**src/rtl/reaction_timer_pkg.sv**
```systemverilog
// Shared types and constants for the reaction timer BCD counters.
// Latency: n/a (package only).
// Backpressure: n/a (package only).
package reaction_timer_pkg;

  localparam int          DIGIT_W      = 4;
  localparam logic [3:0]  BCD_MAX      = 4'd9;
  localparam int          TICK_DIV_MAX = 1023;
  // Divider must hold values up to TICK_DIV_MAX-1.
  localparam int          DIV_W        = $clog2(TICK_DIV_MAX + 1);

  typedef logic [DIGIT_W-1:0] digit_t;

  typedef enum logic {
    IDLE = 1'b0,
    RUN  = 1'b1
  } state_t;

endpackage

```
**src/rtl/bcd_digit_dec.sv**
```systemverilog
// Single BCD digit decrement stage for a borrow chain.
// Latency: combinational.
// Backpressure: none; decrements only when borrow_in is high.
// Ports: digit (current value), borrow_in (decrement request),
//        digit_nxt (decremented or unchanged value), borrow_out (wrapped 0->9).
module bcd_digit_dec
  import reaction_timer_pkg::*;
(
  input  digit_t digit,
  input  logic   borrow_in,
  output digit_t digit_nxt,
  output logic   borrow_out
);

  always_comb begin
    digit_nxt  = digit;
    borrow_out = 1'b0;
    if (borrow_in) begin
      if (digit == '0) begin
        digit_nxt  = BCD_MAX;
        borrow_out = 1'b1;
      end else begin
        digit_nxt  = digit - digit_t'(1);
      end
    end
  end

endmodule

```
**src/rtl/bcd_countdown.sv**
```systemverilog
// Four-digit BCD down-counter; pulses done when the count reaches 0000.
// Latency: load/start take effect one edge later; one decrement per TICK_DIV cycles.
// Backpressure: hold freezes divider and count in RUN; load/start ignored while busy.
// Ports: clk1k, rst (sync, active-high), load/load_val, start, hold, abort,
//        BCD0..BCD3 (registered digits), busy, done (1-cycle pulse), err.
module bcd_countdown
  import reaction_timer_pkg::*;
#(
  parameter int TICK_DIV = 1
) (
  input  logic        clk1k,
  input  logic        rst,
  input  logic        load,
  input  logic [15:0] load_val,
  input  logic        start,
  input  logic        hold,
  input  logic        abort,
  output logic [3:0]  BCD0,
  output logic [3:0]  BCD1,
  output logic [3:0]  BCD2,
  output logic [3:0]  BCD3,
  output logic        busy,
  output logic        done,
  output logic        err
);

  localparam logic [DIV_W-1:0] DIV_LAST = DIV_W'(TICK_DIV - 1);

  state_t            state_q, state_d;
  digit_t [3:0]      digits_q, digits_d;
  logic [DIV_W-1:0]  div_q, div_d;
  logic              done_q, done_d;
  logic              err_q, err_d;

  digit_t [3:0]      dec_digits;
  logic   [4:0]      borrow;
  logic              load_ok;
  logic              tick;

  assign load_ok = (load_val[3:0]   <= BCD_MAX) && (load_val[7:4]   <= BCD_MAX) &&
                   (load_val[11:8]  <= BCD_MAX) && (load_val[15:12] <= BCD_MAX);

  // abort and hold both suppress the tick, so a same-cycle abort never yields done.
  assign tick      = (state_q == RUN) && !abort && !hold && (div_q == DIV_LAST);
  assign borrow[0] = tick;

  for (genvar i = 0; i < 4; i++) begin : g_dec
    bcd_digit_dec u_dec (
      .digit      (digits_q[i]),
      .borrow_in  (borrow[i]),
      .digit_nxt  (dec_digits[i]),
      .borrow_out (borrow[i+1])
    );
  end

  always_comb begin
    state_d  = state_q;
    digits_d = digits_q;
    div_d    = div_q;
    done_d   = 1'b0;
    err_d    = err_q;
    unique case (state_q)
      IDLE: begin
        if (abort) begin
          digits_d = '0;
        end else if (load) begin
          if (load_ok) begin
            digits_d = load_val;
            err_d    = 1'b0;
          end else begin
            err_d    = 1'b1;
          end
        end else if (start && !err_q) begin
          if (digits_q == '0) begin
            done_d  = 1'b1;
          end else begin
            state_d = RUN;
            div_d   = '0;
          end
        end
      end
      RUN: begin
        if (abort) begin
          digits_d = '0;
          div_d    = '0;
          state_d  = IDLE;
        end else if (!hold) begin
          if (tick) begin
            div_d = '0;
            // A borrow out of the top digit would mean wrapping past 0000;
            // that count is terminal, so never apply such a result.
            if (!borrow[4]) begin
              digits_d = dec_digits;
              if (dec_digits == '0) begin
                done_d  = 1'b1;
                state_d = IDLE;
              end
            end
          end else begin
            div_d = div_q + DIV_W'(1);
          end
        end
      end
      default: state_d = IDLE;
    endcase
  end

  always_ff @(posedge clk1k) begin
    if (rst) begin
      state_q  <= IDLE;
      digits_q <= '0;
      div_q    <= '0;
      done_q   <= 1'b0;
      err_q    <= 1'b0;
    end else begin
      state_q  <= state_d;
      digits_q <= digits_d;
      div_q    <= div_d;
      done_q   <= done_d;
      err_q    <= err_d;
    end
  end

  assign BCD0 = digits_q[0];
  assign BCD1 = digits_q[1];
  assign BCD2 = digits_q[2];
  assign BCD3 = digits_q[3];
  assign busy = (state_q == RUN);
  assign done = done_q;
  assign err  = err_q;

endmodule

```
**config.mk**
```make
export PLATFORM = asap7
export DESIGN_NAME = bcd_countdown
export DESIGN_NICKNAME = d
export VERILOG_FILES = /design/src/rtl/reaction_timer_pkg.sv /design/src/rtl/bcd_digit_dec.sv /design/src/rtl/bcd_countdown.sv
export SDC_FILE = /design/constraint.sdc
export NUM_CORES = 1
export LEC_CHECK = 0
export BUFFER_PORTS_ARGS = -buffer_cell BUFx2_ASAP7_75t_R
export CORE_ASPECT_RATIO = 0.7
export CORE_MARGIN = 2
export CORE_UTILIZATION = 35
export CORNER = BC
export CTS_BUF_LIST = BUFx2_ASAP7_75t_R BUFx4_ASAP7_75t_R BUFx8_ASAP7_75t_R
export CTS_CLUSTER_DIAMETER = 10
export DETAILED_ROUTE_END_ITERATION = 6
export PLACE_DENSITY = 0.57
export SETUP_SLACK_MARGIN = 20.0
export SLEW_MARGIN = 20
export SYNTH_ARGS = -nofsm -noshare
export SYNTH_HDL_FRONTEND = slang
export SYNTH_HIERARCHICAL = 1
export SYNTH_MINIMUM_KEEP_SIZE = 0
export SYNTH_SLANG_ARGS = --single-unit
export TNS_END_PERCENT = 1
```
**constraint.sdc**
```tcl
# times in ps, capacitances in fF
create_clock -name clk1k -period 545 [get_ports clk1k]
set_input_delay 27.25 -clock clk1k [delete_from_list [all_inputs] [get_ports clk1k]]
set_output_delay 27.25 -clock clk1k [all_outputs]
set_load 2 [all_outputs]
```
**asap7_excerpts/config.mk**
```make
# From asap7/config.mk (excerpt)
# A value set with ?= is a default, which the design's own settings replace.
export DONT_USE_CELLS          = *x1p*_ASAP7* *xp*_ASAP7*
export DONT_USE_CELLS          += SDF* ICG*
export PLACE_DENSITY ?= 0.60
export MIN_ROUTING_LAYER       ?= M2
export MIN_CLK_ROUTING_LAYER   ?= M4
export MAX_ROUTING_LAYER       ?= M7
```
**asap7_excerpts/tech.lef**
```lef
# From asap7/lef/asap7_tech_1x_201209.lef (excerpt)
LAYER M1
  TYPE ROUTING ;
  DIRECTION VERTICAL ;
  PITCH 0.036 ;
  WIDTH 0.018 ;
END M1
LAYER M2
  TYPE ROUTING ;
  DIRECTION HORIZONTAL ;
  WIDTH 0.018 ;
  PITCH 0.045 0.036 ;
END M2
LAYER M3
  TYPE ROUTING ;
  DIRECTION VERTICAL ;
  PITCH 0.036 ;
  WIDTH 0.018 ;
END M3
LAYER M4
  TYPE ROUTING ;
  DIRECTION HORIZONTAL ;
  PITCH 0.048 ;
  WIDTH 0.024 ;
END M4
LAYER M5
  TYPE ROUTING ;
  DIRECTION VERTICAL ;
  PITCH 0.048 ;
  WIDTH 0.024 ;
END M5
LAYER M6
  TYPE ROUTING ;
  DIRECTION HORIZONTAL ;
  PITCH 0.064 ;
  WIDTH 0.032 ;
END M6
LAYER M7
  TYPE ROUTING ;
  DIRECTION VERTICAL ;
  PITCH 0.064 ;
  WIDTH 0.032 ;
  TYPE ROUTING ;
  DIRECTION VERTICAL ;
END M7
# From asap7/lef/asap7sc7p5t_28_R_1x_220121a.lef (excerpt)
SITE asap7sc7p5t
  CLASS CORE ;
  SIZE 0.054 BY 0.270 ;
END asap7sc7p5t
```
**asap7_excerpts/setRC.tcl**
```tcl
# From asap7/setRC.tcl (excerpt)
# Resistance in kohm and capacitance in fF, per um of wire. Final timing uses extracted values instead.
set_layer_rc -layer M2 -resistance 4.62311E-02 -capacitance 1.84542E-01
set_layer_rc -layer M3 -resistance 3.63251E-02 -capacitance 1.53955E-01
set_layer_rc -layer M4 -resistance 2.03083E-02 -capacitance 1.89434E-01
set_layer_rc -layer M5 -resistance 1.93005E-02 -capacitance 1.71593E-01
set_layer_rc -layer M6 -resistance 1.18619E-02 -capacitance 1.76146E-01
set_layer_rc -layer M7 -resistance 1.25311E-02 -capacitance 1.47030E-01
set_wire_rc -signal -resistance 3.23151E-02 -capacitance 1.73323E-01
set_wire_rc -clock -resistance 5.13971E-02 -capacitance 1.44549E-01
```
**asap7_excerpts/cells.lib**
```liberty
/* An excerpt, not the whole library; the values are those that the flow read. It holds, for a
   selection of cell families, the type with the most total area after synthesis of run 1. Some
   cells of the worst setup path after layout of run 1 are included. Delay tables are given for some
   arcs of that path. All files have the units and conditions of the first. Other cells, attributes
   and tables are omitted. */
/* asap7/lib/NLDM/asap7sc7p5t_AO_RVT_FF_nldm_211120.lib.gz */
library (asap7sc7p5t_AO_RVT_FF_nldm_211120) {
  delay_model : table_lookup;
  capacitive_load_unit (1,ff);
  leakage_power_unit : "1pW";
  time_unit : "1ps";
  voltage_unit : "1V";
  nom_temperature : 0;
  nom_voltage : 0.77;
  operating_conditions (PVT_0P77V_0C) {
    process : 1;
    temperature : 0;
    voltage : 0.77;
  }
  cell (AO21x1_ASAP7_75t_R) {
    area : 0.08748;
    leakage_power () {
      value : 82.0151;
    }
    pin (Y) {
      direction : output;
      function : "(A1 * A2) + (B)";
    }
    pin (A1) {
      direction : input;
      capacitance : 0.620008;
    }
    pin (A2) {
      direction : input;
      capacitance : 0.634173;
    }
    pin (B) {
      direction : input;
      capacitance : 0.634463;
    }
  }
}
/* asap7/lib/NLDM/asap7sc7p5t_INVBUF_RVT_FF_nldm_220122.lib.gz */
library (asap7sc7p5t_INVBUF_RVT_FF_nldm_211120) {
  lu_table_template (delay_template_7x7_x1) {
    variable_1 : input_net_transition;
    variable_2 : total_output_net_capacitance;
  }
  cell (INVx2_ASAP7_75t_R) {
    area : 0.05832;
    pin (Y) {
      direction : output;
      function : "!A";
      timing () {
        related_pin : "A";
        timing_sense : negative_unate;
        timing_type : combinational;
        cell_fall (delay_template_7x7_x1) {
          index_1 ("5, 10, 20, 40, 80, 160, 320");
          index_2 ("1.44, 2.88, 5.76, 11.52, 23.04, 46.08, 92.16");
          values ( \
            "4.47426, 6.20442, 9.5891, 16.3103, 29.6125, 56.3383, 109.688", \
            "5.5889, 7.70026, 11.1566, 17.8942, 31.1912, 57.9566, 111.218", \
            "7.02784, 9.84565, 14.151, 21.0103, 34.3626, 60.9401, 114.352", \
            "8.81972, 12.6278, 18.3764, 26.9845, 40.8532, 67.3162, 120.692", \
            "10.8972, 15.9492, 23.5895, 35.3561, 52.8341, 80.2448, 133.61", \
            "13.0908, 19.7824, 30.0078, 45.5245, 69.041, 104.484, 160.105", \
            "14.6247, 23.7224, 37.5652, 58.4144, 90.0868, 136.842, 207.862" \
          );
        }
      }
    }
    pin (A) {
      direction : input;
      capacitance : 1.32045;
    }
  }
}
/* asap7/lib/NLDM/asap7sc7p5t_SIMPLE_RVT_FF_nldm_211120.lib.gz */
library (asap7sc7p5t_SIMPLE_RVT_FF_nldm_250407) {
  lu_table_template (delay_template_7x7) {
    variable_1 : input_net_transition;
    variable_2 : total_output_net_capacitance;
  }
  cell (AND3x1_ASAP7_75t_R) {
    area : 0.08748;
    cell_leakage_power : 64.4823;
    leakage_power () {
      value : 64.4823;
    }
    pin (Y) {
      direction : output;
      function : "(A * B * C)";
    }
    pin (A) {
      direction : input;
      capacitance : 0.653322;
    }
    pin (B) {
      direction : input;
      capacitance : 0.612447;
    }
    pin (C) {
      direction : input;
      capacitance : 0.645417;
    }
  }
  cell (AND5x2_ASAP7_75t_R) {
    area : 0.2916;
    pin (Y) {
      direction : output;
      function : "(A * B * C * D * E)";
      timing () {
        related_pin : "E";
        timing_sense : positive_unate;
        timing_type : combinational;
        cell_rise (delay_template_7x7) {
          index_1 ("5, 10, 20, 40, 80, 160, 320");
          index_2 ("5.76, 11.52, 23.04, 46.08, 92.16, 184.32, 368.64");
          values ( \
            "35.9003, 44.987, 61.1572, 91.8857, 152.695, 274.155, 516.956", \
            "36.7176, 45.8078, 61.9676, 92.703, 153.517, 274.996, 517.848", \
            "37.9501, 47.04, 63.2101, 93.9456, 154.758, 276.242, 519.095", \
            "39.7124, 48.8193, 65.0136, 95.7728, 156.586, 278.061, 520.869", \
            "41.7991, 51.0256, 67.3478, 98.1788, 159.009, 280.44, 523.337", \
            "43.8943, 53.3024, 69.7457, 100.691, 161.687, 283.104, 525.983", \
            "44.7968, 54.7121, 71.6465, 102.9, 163.937, 285.655, 528.368" \
          );
        }
      }
    }
    pin (A) {
      direction : input;
      capacitance : 1.08663;
    }
    pin (B) {
      direction : input;
      capacitance : 1.0386;
    }
    pin (C) {
      direction : input;
      capacitance : 1.07039;
    }
    pin (D) {
      direction : input;
      capacitance : 1.03709;
    }
    pin (E) {
      direction : input;
      capacitance : 1.02537;
    }
  }
}
/* asap7/lib/NLDM/asap7sc7p5t_SEQ_RVT_FF_nldm_220123.lib */
library (asap7sc7p5t_SEQ_RVT_FF_nldm_220123) {
  cell (DFFHQNx1_ASAP7_75t_R) {
    area : 0.2916;
    leakage_power () {
      value : 150.698;
    }
    pin (QN) {
      direction : output;
      function : "IQN";
    }
    pin (CLK) {
      direction : input;
      capacitance : 0.52201;
    }
    pin (D) {
      direction : input;
      capacitance : 0.62135;
    }
    ff (IQN,IQNN) {
      clocked_on : "CLK";
      next_state : "!D";
    }
  }
}
```
* Cells and area after synthesis of run 1, for the excerpt's cell types
Cells by type:
- DFFHQNx1 | count 29, area 8.456 um^2
- AO21x1 | count 33, area 2.887 um^2
- AND3x1 | count 24, area 2.100 um^2
- AND5x2 | count 1, area 0.292 um^2
- INVx2 | count 5, area 0.292 um^2
- other types (28) | count 176, area 16.111 um^2
- total | count 268, area 30.137 um^2

* Cell delays on the worst setup path of the routed design of run 1
Extracted parasitics: loads include the wires, and delays are computed at the effective capacitance, not at the whole load.
Start of the path: path type reg-to-reg, launch clock arrival 39.4 ps
Arcs:
- DFFHQNx1 | timing arc CLK -> QN, edges rise -> rise, wire delay to the input 0.0 ps, slew at the input 14.2 ps, fanout 6, load 6.08 fF, cell delay 55.1 ps, arrival at the output 94.5 ps
- AND4x1 | timing arc C -> Y, edges rise -> rise, wire delay to the input 0.2 ps, slew at the input 44.7 ps, fanout 1, load 1.07 fF, cell delay 27.5 ps, arrival at the output 122.2 ps
- AND5x2 | timing arc E -> Y, edges rise -> rise, wire delay to the input 0.0 ps, slew at the input 13.0 ps, fanout 4, load 3.05 fF, cell delay 32.7 ps, arrival at the output 154.9 ps
- AND2x2 | timing arc B -> Y, edges rise -> rise, wire delay to the input 0.4 ps, slew at the input 17.2 ps, fanout 4, load 4.07 fF, cell delay 21.8 ps, arrival at the output 177.1 ps
- INVx2 | timing arc A -> Y, edges rise -> fall, wire delay to the input 1.0 ps, slew at the input 17.3 ps, fanout 3, load 2.15 fF, cell delay 7.9 ps, arrival at the output 185.9 ps
- OR4x1 | timing arc A -> Y, edges fall -> fall, wire delay to the input 0.1 ps, slew at the input 9.8 ps, fanout 2, load 2.94 fF, cell delay 30.3 ps, arrival at the output 216.3 ps
- NOR2x1 | timing arc B -> Y, edges fall -> rise, wire delay to the input 0.2 ps, slew at the input 21.8 ps, fanout 4, load 3.62 fF, cell delay 18.6 ps, arrival at the output 235.2 ps
- INVx2 | timing arc A -> Y, edges rise -> fall, wire delay to the input 0.3 ps, slew at the input 27.6 ps, fanout 3, load 2.19 fF, cell delay 9.3 ps, arrival at the output 244.8 ps
- OR4x1 | timing arc A -> Y, edges fall -> fall, wire delay to the input 0.1 ps, slew at the input 11.8 ps, fanout 2, load 3.24 fF, cell delay 31.7 ps, arrival at the output 276.6 ps
- NOR2x1 | timing arc B -> Y, edges fall -> rise, wire delay to the input 0.3 ps, slew at the input 23.5 ps, fanout 4, load 4.18 fF, cell delay 20.4 ps, arrival at the output 297.4 ps
- INVx2 | timing arc A -> Y, edges rise -> fall, wire delay to the input 0.6 ps, slew at the input 31.4 ps, fanout 3, load 2.05 fF, cell delay 9.4 ps, arrival at the output 307.4 ps
- OR4x1 | timing arc A -> Y, edges fall -> fall, wire delay to the input 0.1 ps, slew at the input 12.1 ps, fanout 2, load 2.87 fF, cell delay 30.8 ps, arrival at the output 338.2 ps
- NOR2x1 | timing arc B -> Y, edges fall -> rise, wire delay to the input 0.2 ps, slew at the input 21.4 ps, fanout 4, load 4.05 fF, cell delay 19.6 ps, arrival at the output 358.0 ps
- INVx2 | timing arc A -> Y, edges rise -> fall, wire delay to the input 0.3 ps, slew at the input 30.3 ps, fanout 2, load 1.48 fF, cell delay 8.0 ps, arrival at the output 366.3 ps
- OR3x4 | timing arc C -> Y, edges fall -> fall, wire delay to the input 0.1 ps, slew at the input 10.0 ps, fanout 2, load 2.10 fF, cell delay 34.2 ps, arrival at the output 400.6 ps
- AO21x1 | timing arc A2 -> Y, edges fall -> fall, wire delay to the input 0.1 ps, slew at the input 12.8 ps, fanout 2, load 1.97 fF, cell delay 19.0 ps, arrival at the output 419.7 ps
- OR4x1 | timing arc A -> Y, edges fall -> fall, wire delay to the input 0.4 ps, slew at the input 13.9 ps, fanout 1, load 0.74 fF, cell delay 23.9 ps, arrival at the output 444.0 ps
- OR5x1 | timing arc E -> Y, edges fall -> fall, wire delay to the input 0.1 ps, slew at the input 9.8 ps, fanout 1, load 1.25 fF, cell delay 34.6 ps, arrival at the output 478.7 ps
- NOR2x1 | timing arc A -> Y, edges fall -> rise, wire delay to the input 0.1 ps, slew at the input 14.2 ps, fanout 1, load 0.90 fF, cell delay 9.3 ps, arrival at the output 488.1 ps
- AND4x2 | timing arc D -> Y, edges rise -> rise, wire delay to the input 0.1 ps, slew at the input 11.5 ps, fanout 2, load 1.54 fF, cell delay 27.2 ps, arrival at the output 515.4 ps
- AO21x1 | timing arc B -> Y, edges rise -> rise, wire delay to the input 0.2 ps, slew at the input 12.2 ps, fanout 1, load 0.67 fF, cell delay 12.1 ps, arrival at the output 527.7 ps
- AND2x2 | timing arc B -> Y, edges rise -> rise, wire delay to the input 0.1 ps, slew at the input 7.4 ps, fanout 1, load 0.67 fF, cell delay 13.9 ps, arrival at the output 541.7 ps
At the end point: arrival 541.7 ps, required time 577.6 ps, slack 35.9 ps

==> results of run 1 <==
==> how the worst max path moves through the flow <==
stage          endpoint  slack (ps)  startpoint  cells past startpoint
6_report           done          36    div_q[4]                     21
5_1_grt            done          21    div_q[4]                     21
4_1_cts            done          39    div_q[4]                     21
3_5_place_dp       done          37    div_q[4]                     21
3_3_place_gp       done          42    div_q[4]                     21
2_1_floorplan      done          61    div_q[0]                     21
==> layer usage <==
metal	wire length, um	part of all wire (%)	vias to the layer above	GRT usage (%)
M7	0	0	-	0
M6	0	0	0	0
M5	40	5.4	0	1.71
M4	63	8.5	28	1.89
M3	282	38	126	7.70
M2	356	48	1315	12.9
M1	-	-	996	-
==> critical path, stage by stage (launching register included) <==
cell	delay [ps]
DFFHQNx1	55
AND4x1	27
AND5x2	33
AND2x2	22
INVx2	8
OR4x1	30
NOR2x1	19
INVx2	9
OR4x1	32
NOR2x1	20
INVx2	9
OR4x1	31
NOR2x1	20
INVx2	8
OR3x4	34
AO21x1	19
OR4x1	24
OR5x1	35
NOR2x1	9
AND4x2	27
AO21x1	12
AND2x2	14
==> power by group through the flow <==
stage / Combinational [mW] / Sequential (mW) / Clock, mW
after global routing: 0.0529 / 0.0875 / 0.0595
after floorplan: 0.0401 / 0.0895 / 0
final: 0.0506 / 0.0874 / 0.0565
after detailed placement: 0.0506 / 0.0900 / 0
after global placement: 0.0507 / 0.0900 / 0
after CTS: 0.0508 / 0.0874 / 0.0574
==> registers in the layout (all words and copies together) (netlist names) <==
name / count
BCD0: 4
BCD1: 4
BCD2: 4
BCD3: 4
busy: 1
div_q: 10
done: 1
err: 1
==> layout make-up <==
type	instances	area share, %
Clock buffer	8	2.10
Inverter	41	5.38
Sequential cell	29	24.4
Timing Repair Buffer	41	8.66
Tap cell	56	4.71
Multi-Input combinational cell	189	54.8
==> per-stage QoR <==
stage | instance area (um^2) | setup WS [ps] | std cells | power (mW)
2_1_floorplan | 30.1 | 61.1 | 268 | 0.130
3_3_place_gp | 33.9 | 42.3 | 356 | 0.141
3_5_place_dp | 33.9 | 36.8 | 356 | 0.141
4_1_cts | 34.7 | 39.5 | 364 | 0.196
5_1_grt | 34.7 | 21.5 | 364 | 0.200
6_report | 34.7 | 35.9 | 364 | 0.194
==> cells in the final DEF (no fill, tap or decap) <==
| master | n |
|---|---|
| BUFx2 | 43 |
| INVx1 | 36 |
| AO21x1 | 33 |
| DFFHQNx1 | 29 |
| AND3x1 | 24 |
| NOR2x1 | 24 |
| AND2x2 | 20 |
| OAI21x1 | 11 |
| AO21x2 | 10 |
| AND4x1 | 8 |
| OR4x1 | 8 |
| OR3x1 | 7 |
| INVx2 | 5 |
| AND5x1 | 5 |
| OA211x2 | 5 |
| XOR2x2 | 5 |
| BUFx4 | 5 |
| OA21x2 | 4 |
| NAND2x1 | 4 |
| XNOR2x1 | 4 |
| OR5x1 | 3 |
| OR2x2 | 3 |
| AOI21x1 | 2 |
| AND5x2 | 1 |
| AND3x2 | 1 |
| NOR3x1 | 1 |
| OR3x2 | 1 |
| AND4x2 | 1 |
| XNOR2x2 | 1 |
| OA22x2 | 1 |
| OR3x4 | 1 |
| OR4x2 | 1 |
| BUFx3 | 1 |
==> cells by family (layout without fill, tap and decap cells) <==
| group | count (synthesis) | after routing |
|---|---|---|
| simple gates | 113 | 113 |
| flops | 29 | 29 |
| compound gates | 66 | 66 |
| buf+inv | 50 | 90 |
| xor+xnor | 10 | 10 |
==> flow_metrics.py, run 1 <==
metrics = {
    "outcome": {
        "outcome": "finished, final reports clean",
    },
    "floorplan": {
        "core_um2": 83.3,
        "io-pin-count": 41,
        "die_area_um2": 178,
        "start_util_pct": 36.2,
        "die_x_um": 15.1,
        "num_rows": 28,
        "die_h_um": 11.8,
    },
    "power": {
        "powerDensity_nw_per_um2": 5610,
        "peakVddDrop_v": 0.00216,
        "p_seq_share_pct": 44.9,
        "power.internal_mw": 0.138,
        "netSwitchingFraction_pct": 29.3,
        "p_switching_mw": 0.0569,
        "clkPwrFrac_pct": 29.0,
        "leakage_nw": 23.1,
        "comb_power_share_pct": 26.0,
    },
    "sta": {
        "tightestPinTransition_ps": 94.2,
        "slew_headroom_pct": 70.6,
        "finalClockSkew_ps": 2.71,
        "layout_min_cycle_time_ps": 509,
        "rsz0062_at_grt": "no",
        "finalHoldViolCount": 0,
        "slew_violations": 0,
        "hold_slack_ps": 22.9,
        "min_period_over_period_pct": 93.4,
        "fmax_ghz": 1.96,
        "finalSetupViolations": 0,
        "tns_ps": 0,
    },
    "critical_path": {
        "crit_required_ps": 578,
        "critPathLaunchType": "register",
        "setup.worst_path.end_class": "register",
        "r2r_start": "div_q[4]",
        "rr_worst_depth": 21,
        "r2r_end": "done",
        "crit_fanout": 6,
        "setup.worst_path.class": "register to register",
        "rrSetupSlack_ps": 36,
        "cp_data_arrival_time_ps": 542,
    },
    "synthesis": {
        "syn_inst": 268,
        "synth_compound_area_share_pct": 21.8,
        "synth_common_cells": "INVx1 (36), AO21x1 (33), DFFHQNx1 (29), AND3x1 (24), NOR2x1 (24)",
        "syn_nets": 290,
        "synthSimpleGateAreaFrac_pct": 35.7,
        "yosysWarnings": 36,
        "ys_ff_latch": 29,
        "synth_comb_area_leader": "simple AND/OR/NAND/NOR gates",
        "synth_xor_area_share_pct": 5.52,
        "seq_area_frac_synth_pct": 28.1,
        "synth_top_area_share_pct": 28.1,
        "ys_async_sr_fraction_pct": 0,
        "avgSynthCellArea_um2": 0.112,
        "synth.area.top_cells": "DFFHQNx1 (28%), AO21x1 (9.6%), AND3x1 (7.0%)",
        "ys.flop_type": "DFFHQNx1",
        "yosysTopAreaCell": "DFFHQNx1",
        "syn_area_um2": 30.1,
        "synth-adder-area-share_pct": 0,
        "ys_types": 33,
        "synth_most_common_cell": "INVx1",
    },
    "worst_hold_path": {
        "hp-start": "rst",
        "holdPathStages": 2,
        "hold_end": "busy",
        "min_path_type": "input port to register",
    },
    "route": {
        "firstDrtPassIters": 4,
        "dr_total_vias": 2465,
        "wire_per_inst_um": 2.04,
        "drc": 0,
        "detail-route-antenna-nets": 0,
        "drt_iter0_drc": 62,
        "drt-total-wl_um": 743,
        "via_per_inst": 6.77,
    },
    "cts": {
        "clockBufferDepth": 2,
        "cts_buffers": 5,
        "cts_root_buf": "BUFx4",
        "cts_setup_buffers": 0,
        "ctsHoldBuffers": 0,
        "cts_tree": "built",
        "htree_levels": 2,
        "clkSinkCount": 29,
        "cts_resized": 0,
        "clk_pin_slew_ps": 14,
        "clk_latency_ps": 40,
    },
    "place": {
        "dpl.hpwl_um": 581,
        "gp_congestion": 0.578,
        "port_buffers": 40,
    },
    "finish": {
        "multi_input_area_um2": 19.0,
        "nFillCells": 455,
        "area_delta_synth_final_pct": 15.0,
        "num_antenna_cells": 0,
        "finish.utilization_pct": 41.6,
        "ff_latch_area_um2": 8.46,
        "finalNetCount": 329,
        "drive_above_1_share_pct": 35.4,
    },
    "global_routing": {
        "track_usage_pct": 4.94,
        "grt.overflow.total": 0,
        "grt_pass1_vias": 2167,
        "grt_pass1_wl_um": 1140,
        "grt_max_degree": 21,
    },
    "flow_run": {
        "drv_cap": 0,
    },
}
(Power assumes the default switching activity.)
==> inputs of run 2 (changes only) <==
- ABC_AREA: unset -> 1
- BUFFER_PORTS_ARGS: -buffer_cell BUFx2_ASAP7_75t_R -> unset
- DONT_BUFFER_PORTS: unset -> 1
- PLACE_DENSITY: 0.57 -> 0.52
==> run 2 against run 1 <==
Combinational power rose by 70%. Core utilization is 3.8 points lower. Design area rose by 18%. Clock skew decreased by 0.14 ps. Wire length rose by 3.6%. Final cell count grew 6.9%. Total power increased by 27%. Sequential cell count is the same. Critical path type unchanged. Global-route usage fell by 0.45 points. Sequential power increased by 6.1%. Hold slack worse by 21 ps.
==> flow_metrics.py, run 2 <==
metrics = {
    "critical_path": {
        "crit_fanout": 32,
        "r2r_end": "BCD2[1]",
        "endpoint": "BCD2[1]",
        "critPathLaunchType": "register",
        "rr_worst_depth": 19,
        "startpoint": "busy",
        "crit_required_ps": 576,
        "r2r_start": "busy",
        "cp_data_arrival_time_ps": 505,
        "rrSetupSlack_ps": 71,
        "setup.worst_path.class": "register to register",
        "setup.worst_path.end_class": "register",
    },
    "cts": {
        "clkSinkCount": 29,
        "cts_root_buf": "BUFx4",
        "clk_latency_ps": 41,
        "cts_setup_buffers": 0,
        "cts_tree": "built",
        "cts_resized": 0,
        "cts_buffers": 5,
        "clk_pin_slew_ps": 16,
        "htree_levels": 2,
        "ctsHoldBuffers": 1,
        "clockBufferDepth": 2,
    },
    "finish": {
        "top_register": "div_q",
        "largest_register_ffs": 10,
        "finalNetCount": 346,
        "num_antenna_cells": 0,
        "layout_commonest_cell": "INVx1",
        "stdcell_count": 389,
        "drive_above_1_share_pct": 25.8,
        "layout_common_cells": "INVx1 (44), NOR2x1 (42), OAI21x1 (34)",
        "area_delta_synth_final_pct": 5.25,
    },
    "sta": {
        "finalClockSkew_ps": 2.57,
        "tightestPinTransition_ps": 202,
        "slew_headroom_pct": 36.7,
        "tns_ps": 0,
        "finalHoldViolCount": 0,
        "rsz0062_at_grt": "no",
        "min_period_over_period_pct": 87.1,
        "slew_violations": 0,
        "fmax_ghz": 2.11,
        "hold_slack_ps": 2.27,
        "layout_min_cycle_time_ps": 474,
        "finalSetupViolations": 0,
    },
    "worst_hold_path": {
        "min_path_type": "input port to register",
        "holdPathStages": 3,
    },
    "synthesis": {
        "ys_ff_latch": 29,
        "ys_async_sr_fraction_pct": 0,
        "synth_most_common_cell": "INVx1",
        "syn_inst": 324,
        "synth_top_area_share_pct": 21.7,
        "yosysWarnings": 36,
        "syn_area_um2": 38.9,
        "ys.flop_type": "DFFHQNx1",
        "synth.area.top_cells": "DFFHQNx1 (22%), OAI21x1 (10%), NOR2x1 (9.4%)",
        "yosysTopAreaCell": "DFFHQNx1",
        "ys_types": 26,
        "syn_nets": 346,
        "seq_area_frac_synth_pct": 21.7,
        "synth_common_cells": "INVx1 (44), NOR2x1 (42), OAI21x1 (34), NAND2x1 (33), DFFHQNx1 (29)",
        "avgSynthCellArea_um2": 0.120,
    },
    "floorplan": {
        "core_um2": 108,
        "start_util_pct": 35.9,
        "die_x_um": 16.6,
        "die_area_um2": 213,
        "num_rows": 32,
        "io-pin-count": 41,
        "die_h_um": 12.8,
    },
    "route": {
        "dr_total_vias": 2419,
        "via_per_inst": 6.22,
        "firstDrtPassIters": 4,
        "detail-route-antenna-nets": 0,
        "wire_per_inst_um": 1.98,
        "drt-total-wl_um": 770,
        "drt_iter0_drc": 48,
        "drc": 0,
    },
    "place": {
        "placed_cells": 380,
        "gp_congestion": 0.519,
        "dpl.hpwl_um": 638,
        "port_buffers": 0,
    },
    "outcome": {
        "outcome": "finished, final reports clean",
    },
    "global_routing": {
        "track_usage_pct": 4.49,
        "grt_max_degree": 33,
        "grt_pass1_wl_um": 1200,
        "grt.overflow.total": 0,
        "grt_pass1_vias": 2224,
    },
    "power": {
        "leakage_nw": 25.8,
        "powerDensity_nw_per_um2": 6040,
        "peakVddDrop_v": 0.00106,
    },
    "flow_run": {
        "drv_cap": 0,
    },
}
[run 2: cell count changes after synthesis, sizes merged, moves of 21 or more]
cell   change
NOR2      +34
AND3      -21
AO21      -41
OAI21     +23
NAND3     +21
NAND2     +34
[run 2: through the flow]
stage | utilization, % | setup slack (ps) | instance area (um^2) | total power, mW
after floorplan | - | 170 | 38.9 | 0.175
after global placement | 36.9 | 77.9 | 39.9 | 0.182
after detailed placement | 36.9 | 73.9 | 39.9 | 0.181
after CTS | 37.8 | 73.7 | 40.9 | 0.250
after global routing | 37.8 | 49.2 | 40.9 | 0.257
final | 37.8 | 70.5 | 40.9 | 0.247
[run 2: kinds of logic after synthesis]
kind of cell,after synthesis,synth area share [%]
AOI/OAI and AO/OA,70,21.3
xor gates and xnor gates,13,5.47
buffers and inverters,66,9.79
DFF,29,21.7
and+or+nand+nor,146,41.7
[run 2: metal layers]
layer / vias to the layer above / wire (um) / GRT usage, %
M1: 1011 / - / -
M2: 1287 / 361 / 11.1
M3: 93 / 269 / 6.41
M4: 28 / 80 / 2.54
M5: 0 / 58 / 2.21
M6: 0 / 0 / 0
M7: - / 0 / 0
[run 2: final cells by class]
| cell class | instances | area [um^2] |
|---|---|---|
| fill | 521 | 67.3 |
| multi-input combinational | 229 | 26.6 |
| sequential | 29 | 8.46 |
| inverter | 58 | 2.99 |
| tap | 64 | 1.87 |
| clock buffer | 7 | 0.860 |
| timing repair buffer | 1 | 0.0729 |
| clock inverter | 1 | 0.0583 |
[run 2: worst min path at each step]
stage / start / to / slack [ps]
floorplan: rst / div_q[4] / 45
global placement: rst / div_q[4] / 23
detailed placement: rst / div_q[4] / 23
CTS: load_val[10] / BCD2[2] / 2
global route: load_val[0] / BCD0[0] / 0.2
finish: load_val[0] / BCD0[0] / 2
[run 2: report_power, final]
group,switching [mW],internal (mW)
logic,0.0542,0.0318
registers,0.00533,0.0874
clock network,0.0298,0.0389
[run 2: worst max-delay path, cell delays in order (launching register included)]
cell and delay (ps):
DFFHQNx1 52, NOR2x1 47, INVx1 24, NOR2x1 12, AND2x2 26, NAND3x2 21
INVx3 16, NAND3x2 19, INVx3 15, NAND3x2 20, INVx3 14, NAND3x2 20
INVx3 8, NAND2x2 11, INVx2 10, NOR2x1 8, OA21x2 16, NAND3x1 64
AND2x2 41, NOR2x1 9
==> inputs of run 3 (changes only) <==
- CORE_UTILIZATION: 35 -> 50
- PLACE_DENSITY: 0.52 -> 0.69
==> run 3 against run 2 <==
Sequential power shrank 0.4%. Wire length down 4.7%. Final cell count decreased by 2.8%. Non-clock buffer count up 1. Maximum frequency rose by 2.2%. Core utilization rose by 17 points. Register-to-register slack improved by 10 ps. Critical path type unchanged. Largest cell class unchanged. Highest routed layer unchanged.
==> flow_metrics.py, run 3 (same netlist as run 2, synthesis figures left out) <==
metrics = {
    "power": {
        "comb_power_share_pct": 36.9,
        "peakVddDrop_v": 0.00148,
        "clkPwrFrac_pct": 23.5,
        "p_switching_mw": 0.0903,
        "leakage_nw": 25.6,
        "powerDensity_nw_per_um2": 5760,
        "p_seq_share_pct": 39.6,
        "netSwitchingFraction_pct": 38.8,
        "power.internal_mw": 0.143,
    },
    "finish": {
        "top_register": "div_q",
        "area_delta_synth_final_pct": 3.97,
        "drive_above_1_share_pct": 26.1,
        "layout_common_cells": "INVx1 (44), NOR2x1 (42), OAI21x1 (34)",
        "multi_input_area_um2": 26.6,
        "finalNetCount": 347,
        "layout_commonest_cell": "INVx1",
        "stdcell_count": 378,
        "stdcell_area_um2": 40.4,
        "num_antenna_cells": 0,
        "largest_register_ffs": 10,
        "ff_latch_area_um2": 8.46,
        "nFillCells": 406,
    },
    "critical_path": {
        "r2r_start": "busy",
        "setup.worst_path.end_class": "register",
        "crit_fanout": 32,
        "setup.worst_path.class": "register to register",
        "rr_worst_depth": 20,
        "r2r_end": "BCD2[1]",
        "crit_required_ps": 572,
        "rrSetupSlack_ps": 81,
        "cp_data_arrival_time_ps": 491,
        "critPathLaunchType": "register",
    },
    "place": {
        "port_buffers": 0,
        "dpl.hpwl_um": 607,
        "dpl_cell_area_um2": 39.7,
        "gp_congestion": 0.541,
        "placed_cells": 369,
    },
    "floorplan": {
        "die_x_um": 14.5,
        "io-pin-count": 41,
        "start_util_pct": 52.9,
        "die_area_um2": 165,
        "die_h_um": 11.4,
        "core_um2": 73.5,
        "num_rows": 26,
    },
    "cts": {
        "htree_levels": 2,
        "cts_resized": 0,
        "clkSinkCount": 29,
        "clockBufferDepth": 2,
        "clk_latency_ps": 37,
        "clk_pin_slew_ps": 22,
        "cts_buffers": 5,
        "cts_root_buf": "BUFx2",
        "cts_tree": "built",
    },
    "sta": {
        "finalClockSkew_ps": 2.57,
        "finalSetupViolations": 0,
        "fmax_ghz": 2.15,
        "slew_violations": 0,
        "finalHoldViolCount": 0,
        "rsz0062_at_grt": "no",
        "tns_ps": 0,
        "layout_min_cycle_time_ps": 464,
        "min_period_over_period_pct": 85.2,
        "tightestPinTransition_ps": 204,
        "slew_headroom_pct": 36.4,
    },
    "global_routing": {
        "grt_max_degree": 33,
        "grt.overflow.total": 0,
        "grt_pass1_vias": 2223,
        "grt_pass1_wl_um": 1160,
        "track_usage_pct": 5.56,
    },
    "flow_run": {
        "drv_cap": 0,
    },
    "worst_hold_path": {
        "min_path_type": "input port to register",
        "hold_end": "BCD2[3]",
        "hp-start": "load_val[11]",
        "holdPathStages": 3,
    },
    "outcome": {
        "outcome": "finished, final reports clean",
    },
    "route": {
        "drt-total-wl_um": 734,
        "drc": 0,
        "drt_iter0_drc": 39,
        "firstDrtPassIters": 4,
        "wire_per_inst_um": 1.94,
        "dr_total_vias": 2484,
        "via_per_inst": 6.57,
        "detail-route-antenna-nets": 0,
    },
}
## run 3: cell count changes in the layout (fill, tap and decap cells not counted)
cell	delta
BUFx2	+6
BUFx3	+1
BUFx4	-5
BUFx8	-1
INVx2	-1
INVx3	+1
## run 3: power groups by stage
stage / sequential, mW / combinational, mW / clock, mW
floorplan: 0.0946 / 0.0802 / 0
global placement: 0.0954 / 0.0853 / 0
finish: 0.0923 / 0.0859 / 0.0548
detailed placement: 0.0954 / 0.0856 / 0
CTS: 0.0922 / 0.0866 / 0.0558
global route: 0.0926 / 0.0901 / 0.0585
## run 3: final cells by class
type                       instances  area share [%]
clock inverter                     1           0.180
timing repair buffer               2           0.397
multi-input combinational        229            65.8
clock buffer                       7            1.51
inverter                          58            7.39
sequential                        29            20.9
tap                               52            3.75
## run 3: how the worst max path moves through the flow
stage          from  endpoint  slack, ps  cells past startpoint
4_1_cts        busy   BCD2[1]         90                     20
3_5_place_dp   busy   BCD1[3]         93                     20
6_report       busy   BCD2[1]         81                     20
2_1_floorplan  busy   BCD1[0]        170                     20
5_1_grt        busy   BCD2[1]         68                     20
3_3_place_gp   busy   BCD2[1]         97                     20
## run 3: what timing repair did
item / CTS / global route
setup buffers: 0 / 0
setup endpoints to repair: 0 / 0
hold buffers: 1 / 0
hold endpoints to repair: 8 / 0
## run 3: critical path: stages, from the launching register on
cell and delay, ps:
DFFHQNx1 54, NOR2x1 14, BUFx3 25, INVx1 14, NOR2x1 10, AND2x2 26
NAND3x2 21, INVx3 16, NAND3x2 19, INVx3 15, NAND3x2 21, INVx3 14
NAND3x2 20, INVx3 8, NAND2x2 11, INVx2 9, NOR2x1 9, OA21x2 17
NAND3x1 61, AND2x2 41, NOR2x1 10
## run 3: per-stage QoR
| step | setup WS, ps | total power, mW | hold slack, ps | util, % |
|---|---|---|---|---|
| 6_report | 80.7 | 0.233 | 3.96 | 55.0 |
| 5_1_grt | 68.1 | 0.241 | 2.23 | 55.0 |
| 4_1_cts | 90.3 | 0.235 | 3.11 | 55.0 |
| 3_5_place_dp | 93.4 | 0.181 | 23.3 | 53.9 |
| 3_3_place_gp | 96.6 | 0.181 | 23.4 | 53.9 |
| 2_1_floorplan | 170 | 0.175 | 44.7 | - |
## run 3: metal layers
metal | GRT usage, % | vias up | wire length, um
M4 | 3.80 | 28 | 107
M6 | 0 | 0 | 0
M2 | 12.9 | 1323 | 307
M7 | 0 | - | 0
M1 | - | 1012 | -
M3 | 8.63 | 121 | 282
M5 | 2.05 | 0 | 37
